<file path="config.mk">
export PLATFORM = ihp-sg13g2
export DESIGN_NAME = flopoco_fcmp_pipe_flat
export DESIGN_NICKNAME = d
export VERILOG_FILES = /design/src/rtl/flopoco_fcmp_pipe_if.sv /design/src/rtl/flopoco_fcmp_pipe.sv /design/src/flat_wrapper.sv
export SDC_FILE = /design/constraint.sdc
export NUM_CORES = 1
export LEC_CHECK = 0
export ABC_AREA = 1
export BUFFER_PORTS_ARGS = -buffer_cell sg13g2_buf_2
export CORE_MARGIN = 17
export CORE_UTILIZATION = 53
export DETAILED_ROUTE_END_ITERATION = 12
export PLACE_DENSITY_LB_ADDON = 0.3
export RECOVER_POWER = 100
export SLEW_MARGIN = 20
export SYNTH_ARGS = -nofsm -noshare
export SYNTH_HDL_FRONTEND = slang
export SYNTH_SLANG_ARGS = --single-unit
</file>
<file path="constraint.sdc">
create_clock -name clk -period 1.4 [get_ports clk]
set_input_delay 0.28 -clock clk [delete_from_list [all_inputs] [get_ports clk]]
set_output_delay 0.28 -clock clk [all_outputs]
set_load 0.005 [all_outputs]
</file>
<file path="src/rtl/flopoco_fcmp_pipe_if.sv">
// rtl/flopoco_fcmp_pipe_if.sv - operand/result handshake bundle for flopoco_fcmp_pipe
interface flopoco_fcmp_pipe_if #(
    parameter int WE = 8,
    parameter int WF = 23
);
    logic              in_valid;
    logic              in_ready;
    logic [WE+WF+2:0]  X;
    logic [WE+WF+2:0]  Y;
    logic [2:0]        op;
    logic              out_valid;
    logic              out_ready;
    logic              result;
    logic              unordered;

    modport master (
        output in_valid, X, Y, op, out_ready,
        input  in_ready, out_valid, result, unordered
    );

    modport slave (
        input  in_valid, X, Y, op, out_ready,
        output in_ready, out_valid, result, unordered
    );
endinterface

</file>
<file path="src/rtl/flopoco_fcmp_pipe.sv">
// rtl/flopoco_fcmp_pipe.sv - pipelined FloPoCo FP comparator, 8 predicates, 1 or 2 stages
// Optional NaN statistics counter enabled by FCMP_PIPE_STATS_EN.
module flopoco_fcmp_pipe #(
    parameter int WE     = 8,
    parameter int WF     = 23,
    parameter int STAGES = 2,
    parameter int ID     = 1
) (
    input  logic               clk,
    input  logic               rst_n,
    flopoco_fcmp_pipe_if.slave bus
`ifdef FCMP_PIPE_STATS_EN
    ,
    output logic [15:0]        nan_count
`endif
);
    localparam int W = WE + WF + 3;
    localparam int M = WE + WF;

    generate
        if (STAGES != 1 && STAGES != 2) begin : g_bad_stages
            $error("flopoco_fcmp_pipe %0d: STAGES must be 1 or 2", ID);
        end
    endgenerate

    logic [1:0]   xe, ye;
    logic [M-1:0] mx, my;
    logic [7:0]   cls_n, cls_d, cls_q;   // {x_zero, x_inf, x_nan, x_sign, y_zero, y_inf, y_nan, y_sign}
    logic [2:0]   mag_n, mag_d, mag_q;   // {mlt, mgt, meq}
    logic [2:0]   op_d, op_q;
    logic         s1_valid_d, s1_valid_q;
    logic         down_free, s1_adv, in_ready_w, accept;
    logic         xz, xi, xn, xs, yz, yi, yn, ys, xnrm, ynrm;
    logic         lt, eq, unord, pred;
    logic [2:0]   rx, ry;

    always_comb begin
        xe    = bus.X[W-1 -: 2];
        ye    = bus.Y[W-1 -: 2];
        mx    = bus.X[M-1:0];
        my    = bus.Y[M-1:0];
        cls_n = {xe == 2'b00, xe == 2'b10, xe == 2'b11, bus.X[M],
                 ye == 2'b00, ye == 2'b10, ye == 2'b11, bus.Y[M]};
        mag_n = {mx < my, mx > my, mx == my};
    end

    assign s1_adv     = s1_valid_q && down_free;
    assign in_ready_w = rst_n && (!s1_valid_q || s1_adv);
    assign accept     = bus.in_valid && in_ready_w;
    assign bus.in_ready = in_ready_w;

    always_comb begin
        s1_valid_d = in_ready_w ? bus.in_valid : s1_valid_q;
        cls_d      = cls_q;
        mag_d      = mag_q;
        op_d       = op_q;
        if (accept) begin
            cls_d = cls_n;
            mag_d = mag_n;
            op_d  = bus.op;
        end
    end

    always_ff @(posedge clk) begin
        if (!rst_n) begin
            s1_valid_q <= 1'b0;
            cls_q      <= '0;
            mag_q      <= '0;
            op_q       <= '0;
        end else begin
            s1_valid_q <= s1_valid_d;
            cls_q      <= cls_d;
            mag_q      <= mag_d;
            op_q       <= op_d;
        end
    end

    // Total order over non-NaN classes: -inf, -normal, zero, +normal, +inf.
    always_comb begin
        {xz, xi, xn, xs, yz, yi, yn, ys} = cls_q;
        xnrm  = !(xz || xi || xn);
        ynrm  = !(yz || yi || yn);
        unord = xn || yn;
        rx    = xi ? (xs ? 3'd0 : 3'd4) : (xz ? 3'd2 : (xs ? 3'd1 : 3'd3));
        ry    = yi ? (ys ? 3'd0 : 3'd4) : (yz ? 3'd2 : (ys ? 3'd1 : 3'd3));
        eq    = (xz && yz) || (xi && yi && (xs == ys)) ||
                (xnrm && ynrm && (xs == ys) && mag_q[0]);
        lt    = (rx < ry) ||
                (xnrm && ynrm && (xs == ys) && (xs ? mag_q[1] : mag_q[2]));
        case (op_q)
            3'd0:    pred = !unord && lt;
            3'd1:    pred = !unord && (lt || eq);
            3'd2:    pred = !unord && eq;
            3'd3:    pred = !unord && !lt && !eq;
            3'd4:    pred = !unord && !lt;
            3'd5:    pred = unord || !eq;
            3'd6:    pred = unord;
            default: pred = !unord;
        endcase
    end

    generate
        if (STAGES == 2) begin : g_s2
            logic s2_valid_d, s2_valid_q;
            logic res_d, res_q;
            logic unord_d, unord_q;

            assign down_free = !s2_valid_q || bus.out_ready;

            always_comb begin
                s2_valid_d = s2_valid_q;
                res_d      = res_q;
                unord_d    = unord_q;
                if (down_free) begin
                    s2_valid_d = s1_valid_q;
                    if (s1_valid_q) begin
                        res_d   = pred;
                        unord_d = unord;
                    end
                end
            end

            always_ff @(posedge clk) begin
                if (!rst_n) begin
                    s2_valid_q <= 1'b0;
                    res_q      <= 1'b0;
                    unord_q    <= 1'b0;
                end else begin
                    s2_valid_q <= s2_valid_d;
                    res_q      <= res_d;
                    unord_q    <= unord_d;
                end
            end

            assign bus.out_valid = s2_valid_q;
            assign bus.result    = res_q;
            assign bus.unordered = unord_q;
        end else begin : g_s1
            assign down_free     = bus.out_ready;
            assign bus.out_valid = s1_valid_q;
            assign bus.result    = s1_valid_q && pred;
            assign bus.unordered = s1_valid_q && unord;
        end
    endgenerate

`ifdef FCMP_PIPE_STATS_EN
    logic [15:0] cnt_d, cnt_q;

    always_comb begin
        cnt_d = cnt_q;
        if (bus.out_valid && bus.out_ready && bus.unordered && cnt_q != 16'hFFFF)
            cnt_d = cnt_q + 16'd1;
    end

    always_ff @(posedge clk) begin
        if (!rst_n) cnt_q <= '0;
        else        cnt_q <= cnt_d;
    end

    assign nan_count = cnt_q;
`endif
endmodule

</file>
<file path="src/flat_wrapper.sv">
// flat-port wrapper written by rule: the top's interface ports become plain ports
module flopoco_fcmp_pipe_flat 
#(
    parameter int WE     = 8,
    parameter int WF     = 23,
    parameter int STAGES = 2,
    parameter int ID     = 1
)
  (clk, rst_n, bus_in_valid, bus_X, bus_Y, bus_op, bus_out_ready, bus_in_ready, bus_out_valid, bus_result, bus_unordered);
  flopoco_fcmp_pipe_if #(.WE(WE), .WF(WF)) bus_i ();
  input  logic clk;
  input  logic rst_n;
  input wire logic [$bits(bus_i.in_valid)-1:0] bus_in_valid;
  input wire logic [$bits(bus_i.X)-1:0] bus_X;
  input wire logic [$bits(bus_i.Y)-1:0] bus_Y;
  input wire logic [$bits(bus_i.op)-1:0] bus_op;
  input wire logic [$bits(bus_i.out_ready)-1:0] bus_out_ready;
  output wire logic [$bits(bus_i.in_ready)-1:0] bus_in_ready;
  output wire logic [$bits(bus_i.out_valid)-1:0] bus_out_valid;
  output wire logic [$bits(bus_i.result)-1:0] bus_result;
  output wire logic [$bits(bus_i.unordered)-1:0] bus_unordered;
  assign bus_i.in_valid = bus_in_valid;
  assign bus_i.X = bus_X;
  assign bus_i.Y = bus_Y;
  assign bus_i.op = bus_op;
  assign bus_i.out_ready = bus_out_ready;
  assign bus_in_ready = bus_i.in_ready;
  assign bus_out_valid = bus_i.out_valid;
  assign bus_result = bus_i.result;
  assign bus_unordered = bus_i.unordered;
  flopoco_fcmp_pipe #(.WE(WE), .WF(WF), .STAGES(STAGES), .ID(ID)) u_core (.clk(clk), .rst_n(rst_n), .bus(bus_i));
endmodule
</file>
==> flow_summary.json, run 1 <==
{
  "area_delta_synth_final_pct": 27.1,
  "clock_skew_ns": 0.00154,
  "postRouteAntennaNets": 0,
  "cts.htree.levels": 2,
  "ys_types": 28,
  "seqCellArea_um2": 882,
  "firstDrtPassIters": 4,
  "hold_viol": 0,
  "tap_cells": 0,
  "synth_cells": 303,
  "cap_violations": 0,
  "root_buffer": "buf_4",
  "path_buf_inv": 3,
  "wire_per_inst_um": 16.8,
  "yosys.area_share.simple_pct": 45.0,
  "r2r_setup_slack_ns": 0.26,
  "syn_avg_cell_area_um2": 10.7,
  "diodes": 0,
  "power.switching_w": 0.000297,
  "synth_xor_area_share_pct": 1.79,
  "hold_path_end": "u_core.s1_valid_q$_SDFFE_PN0P_",
  "final_cell_mix": "buf_2 (73), nand2_1 (70), inv_1 (50), nor2_1 (34), a21oi_1 (25)",
  "crit_path_start_kind": "input pin",
  "cp-startpoint": "rst_n",
  "r2r_end": "u_core.bus.result$_SDFFE_PN0P_",
  "cts_tree": "built",
  "status": "complete, no violations",
  "drc": 0,
  "initial_utilization_pct": 55.2,
  "finalWirelength_um": 6830,
  "initialDrtViolationCount": 88,
  "finalSetupViolCount": 0,
  "top_level_ports": 79,
  "cts-buffers-inserted": 5,
  "grt_max_degree": 9,
  "r2r_start": "u_core.cls_q[2]$_SDFFE_PN0P_",
  "cts.reportedPaths.clkPinSlew_ns": 0.04,
  "min_path_cells": 3,
  "critPathMaxStageDelay_ns": 0.16,
  "hold_buffers": 0,
  "tns_ns": 0,
  "die_x_um": 112,
  "viasPerCell": 4.89,
  "switching_share_pct": 22.7,
  "die_area_um2": 12600,
  "antenna_found_initial": 0,
  "grt_pass1_vias": 1954,
  "crit_type": "in -> reg",
  "cp.arrival_ns": 1.22,
  "cp_data_required_time_ns": 1.46,
  "dp_cells": 400,
  "ys_ff_latch": 18,
  "synth_area_um2": 3240,
  "rsz0062_at_grt": "no",
  "hp-start": "bus_in_valid",
  "final_cells": 407,
  "worst_pin_slew_ns": 0.186,
  "die_y_um": 112,
  "cpMaxStageDelayCell": "buf_1",
  "min_period_over_period_pct": 83.1,
  "finalMaxSlewViolations": 0,
  "fin_nets": 482,
  "rows": 20,
  "power.internal_w": 0.00101,
  "p_leak_nw": 123,
  "min_path_type": "in -> reg",
  "period_needed_ns": 1.16,
  "final_common_cell": "buf_2",
  "grtUsageTotal_pct": 7.61,
  "multiInputGateArea_um2": 1990,
  "drv_fanout": 0,
  "core-area_um2": 5880,
  "synth_top_area_share_pct": 27.2,
  "cts_max_path_buffers": 2,
  "irDropWorstVdd_mv": 1.62,
  "yosys_warnings": 1,
  "pwr-share-comb_pct": 23.9,
  "muxShareOfSynthArea_pct": 0.559,
  "drive_above_1_share_pct": 24.8,
  "cp_cell_sequence": "buf_1 > nand2_1 > nor2_1 > inv_1 > buf_1 > nor2_1 > nand2_2 > a21oi_1",
  "max_freq_mhz": 860,
  "slew_headroom_pct": 92.6,
  "r2r_cells": 13,
  "synth_compound_area_share_pct": 14.8,
  "globalplace.congestion": 0.579,
  "synth_comb_area_leader": "simple AND/OR/NAND/NOR gates",
  "cts_sinks": 18,
  "clock_latency_ns": 0.19,
  "ys_seq_area_share_pct": 27.2,
  "n_fill_cell": 350,
  "port_buffers": 78,
  "post-cts-setup-buffers": 0,
  "yosysTopAreaCell": "dfrbpq_1",
  "cp_max_fo": 8,
  "p_clk_share_pct": 19.4,
  "powerDensity_nw_per_um2": 318,
  "cts_resized": 0,
  "overflow": 0,
  "end_kind": "flip-flop",
  "critical-path-top-delay-family": "buffers and inverters",
  "seqPwrFrac_pct": 56.7,
  "dp_hpwl_um": 6110,
  "synth.area.top_cells": "dfrbpq_1 (27%), nand2_1 (15%), inv_1 (8.1%), nor2_1 (7.2%), a21oi_1 (6.7%)",
  "grt_pass1_wl_um": 10800,
  "num_vias": 1989
}
-- final cells by class --
type / instances / share of cell area, %
clock buffer: 5 / 1.76
clock inverter: 2 / 0.264
inverter: 53 / 7.30
multi-input combinational: 228 / 48.3
sequential: 18 / 21.4
tie: 18 / 3.17
timing repair buffer: 83 / 17.8
-- routing by layer --
layer | GRT usage, % | wire length, um | vias to the layer above
Metal2 | 21.7 | 4050 | 808
Metal4 | 0 | 173 | 0
Metal1 | - | - | 1151
Metal3 | 10.2 | 2600 | 30
Metal5 | 0 | 0 | -
-- cell usage after synthesis --
library cell / count
nor2b_1: 11
nand2_2: 9
a22oi_1: 5
xnor2_1: 4
and2_1: 1
a21oi_2: 3
nor2b_2: 1
tiehi: 1
inv_1: 48
dfrbpq_1: 18
o21ai_1: 18
nor3_2: 2
nand3_1: 13
nand3b_1: 2
nor4_1: 1
nand2b_1: 17
nand2_1: 69
nor2_1: 32
nor3_1: 4
inv_4: 1
buf_8: 1
nor4_2: 1
nand4_1: 3
nor2_2: 7
mux2_1: 1
inv_2: 4
a21oi_1: 24
buf_1: 2
-- kinds of logic after synthesis --
group	after synthesis
multiplexers	1
other	1
AO/OA/AOI/OAI	50
AND/OR/NAND/NOR	173
buffers and inverters	56
XOR/XNOR	4
flip-flops	18
-- per-stage QoR --
step / instance area [um2] / power, W / utilization [%] / hold slack, ns / worst slack [ns]
after detailed placement: 4080 / 0.00107 / 69.4 / 0.278 / 0.133
final: 4120 / 0.00131 / 70.2 / 0.284 / 0.237
after global routing: 4120 / 0.00138 / 70.2 / 0.276 / 0.102
after CTS: 4160 / 0.00133 / 70.8 / 0.285 / 0.272
after global placement: 4080 / 0.00106 / 69.4 / 0.277 / 0.182
after floorplan: 3370 / 0.000947 / - / 0.273 / 0.331
-- power groups by stage --
stage | clock (W) | combinational [W] | sequential [W]
after global routing | 0.000285 | 0.000351 | 0.000746
after global placement | 0 | 0.000307 | 0.000751
final | 0.000255 | 0.000314 | 0.000744
after CTS | 0.000264 | 0.000318 | 0.000744
after floorplan | 0 | 0.000198 | 0.000748
after detailed placement | 0 | 0.000318 | 0.000752
-- how the worst max path moves through the flow --
stage	end	depth (start not counted)
floorplan	u_core.mag_q[1]$_SDFFE_PN0P_	11
global placement	u_core.mag_q[1]$_SDFFE_PN0P_	12
detailed placement	u_core.mag_q[1]$_SDFFE_PN0P_	12
CTS	u_core.bus.result$_SDFFE_PN0P_	13
global route	u_core.bus.result$_SDFFE_PN0P_	11
finish	u_core.mag_q[1]$_SDFFE_PN0P_	8
-- registers in the layout, indices dropped and copies added, names as in the netlist --
register and count:
u_core.bus.out_valid 1, u_core.bus.result 1, u_core.bus.unordered 1, u_core.cls_q 8, u_core.mag_q 3, u_core.op_q 3, u_core.s1_valid_q 1
-- worst register-to-register path, stage delays in order (launching register included) --
cell      delay (ns)
dfrbpq_1        0.21
nor2_1          0.12
nand2_1         0.09
nor2_2          0.07
nand3_1         0.08
nand2_1         0.06
nand2_2         0.06
nand2_2         0.04
nand2_2         0.05
nand2_2         0.03
nand2_2         0.05
nand2_1         0.04
nand2_1         0.07
a21oi_2         0.06
Note: power is estimated with default switching activity, not from simulation.
==> inputs of run 2 (changes only) <==
- CORE_UTILIZATION: 53 -> 47
- clock period: 1.4 -> 1 ns (I/O delays scaled with it)
==> run 2 against run 1 <==
Effect of this change:
- sequential power rose by 41%
- global-route usage down 0.25 points
- worst setup slack got worse by 0.42 ns
- the run now ends with negative setup slack unresolved
- total power rose by 48%
- clock-buffer cell count unchanged
- register-to-register slack lost 0.44 ns
==> flow_summary.json, run 2 (synthesis gave the netlist of run 1 again) <==
{
  "top_level_ports": 79,
  "cts_max_path_buffers": 2,
  "dp_slack_ns": -0.163,
  "r2r_setup_slack_ns": -0.18,
  "grt_pass1_wl_um": 11900,
  "cp_data_required_time_ns": 1.06,
  "finalSetupViolCount": 1,
  "grtUsageTotal_pct": 7.36,
  "reg_top3": "u_core.cls_q x8, u_core.mag_q x3, u_core.op_q x3",
  "failed_checks": "negative setup slack",
  "drive_above_1_share_pct": 27.3,
  "r2r_start": "u_core.cls_q[0]$_SDFFE_PN0P_",
  "largest_register": "u_core.cls_q",
  "cp.arrival_ns": 1.24,
  "powerDensity_nw_per_um2": 407,
  "crit_path_start_kind": "flip-flop",
  "p_leak_nw": 137,
  "postRouteAntennaNets": 0,
  "antenna_found_initial": 0,
  "min_period_over_period_pct": 118,
  "clock_skew_ns": 0.00112,
  "min_path_type": "in -> reg",
  "fin_nets": 540,
  "setup_ws_ns": -0.181,
  "largest_register_ffs": 8,
  "dp_cells": 452,
  "max_freq_mhz": 847,
  "core-area_um2": 6550,
  "globalplace.congestion": 0.582,
  "crit_type": "reg -> reg",
  "port_buffers": 78,
  "period_needed_ns": 1.18,
  "die_x_um": 117,
  "cts.htree.levels": 2,
  "final_cell_mix": "buf_2 (71), nand2_1 (64), buf_1 (64), inv_1 (48), nor2_1 (32)",
  "end_kind": "flip-flop",
  "tap_cells": 0,
  "die_y_um": 117,
  "root_buffer": "buf_4",
  "firstDrtPassIters": 4,
  "power.total_w": 0.00195,
  "drv_fanout": 0,
  "wire_per_inst_um": 16.2,
  "cp_max_fo": 3,
  "finalMaxSlewViolations": 0,
  "grt_max_degree": 8,
  "cts_tree": "built",
  "drt-metal2-wl_um": 4440,
  "initialDrtViolationCount": 85,
  "num_vias": 2185,
  "dp_hpwl_um": 6330,
  "final_area_um2": 4780,
  "rsz0062_at_grt": "yes",
  "overflow": 0,
  "cp-startpoint": "u_core.cls_q[0]$_SDFFE_PN0P_",
  "cap_violations": 0,
  "cts.reportedPaths.clkPinSlew_ns": 0.04,
  "rows": 21,
  "viasPerCell": 4.70,
  "drc": 0,
  "clock_latency_ns": 0.18,
  "cts-buffers-inserted": 5,
  "wl_metal3_um": 2930,
  "diodes": 0,
  "worst_pin_slew_ns": 0.206,
  "initial_utilization_pct": 49.5,
  "grt_pass1_vias": 2186,
  "hold_viol": 0,
  "area_delta_synth_final_pct": 47.3,
  "placed_cell_area_um2": 4450,
  "hold_buffers": 0,
  "finalWirelength_um": 7530,
  "slew_headroom_pct": 91.8,
  "cts_sinks": 18,
  "timing.hold.ws_ns": 0.200,
  "final_cells": 465,
  "die_area_um2": 13700,
  "hp-start": "bus_in_valid",
  "wl_metal4_um": 154,
  "final_common_cell": "buf_2",
  "irDropWorstVdd_mv": 2.94,
  "status": "finished, violations left"
}
run 2: path summary, 6_finish.rpt:
| path | end | cells after the start |
|---|---|---|
| max reg2reg | u_core.bus.result$_SDFFE_PN0P_ | 12 |
| max | u_core.bus.result$_SDFFE_PN0P_ | 12 |
| min reg2reg | u_core.bus.unordered$_SDFFE_PN0P_ | 2 |
| min | u_core.s1_valid_q$_SDFFE_PN0P_ | 3 |
run 2: metal layers:
metal | vias to the layer above | share of wire, % | global-route usage, %
Metal4 | 0 | 2.0 | 0
Metal3 | 30 | 39 | 10.9
Metal5 | - | 0 | 0
Metal2 | 891 | 59 | 19.7
Metal1 | 1264 | - | -
run 2: layout make-up:
class | count | area, um2
fill | 353 | 1770
inverter | 53 | 316
timing repair buffer | 141 | 1290
clock buffer | 5 | 72.6
clock inverter | 2 | 10.9
sequential | 18 | 891
tie | 18 | 131
multi-input combinational | 228 | 2060
run 2: worst max-delay path, cell delays in order, from the launching register on:
cell	delay, ns
dfrbpq_2	0.20
xnor2_1	0.16
buf_1	0.13
nand3_1	0.11
nand2_1	0.07
nand2_2	0.07
nand2_2	0.04
nand2_2	0.05
nand2_2	0.03
nand2_2	0.05
nand2_2	0.03
nand2_2	0.05
a21oi_2	0.06
run 2: stage by stage:
stage	setup TNS, ns	utilization [%]
floorplan	0	-
global placement	-0.465	68.0
detailed placement	-0.631	68.0
CTS	-0.0845	69.9
global route	-0.667	72.9
finish	-0.181	72.9
run 2: timing repair:
action                                  in CTS  in global routing
pin swaps                                    4                  9
endpoints found under the setup margin       1                 11
setup buffers                                1                  5
resized for setup                           10                 21
gates cloned                                 0                  0
run 2: where the power goes:
| group | internal (W) | switching [W] |
|---|---|---|
| Combinational | 0.000278 | 0.000269 |
| Clock | 0.000189 | 0.000164 |
| Sequential | 0.00103 | 0.0000193 |
| Total | 0.00149 | 0.000453 |
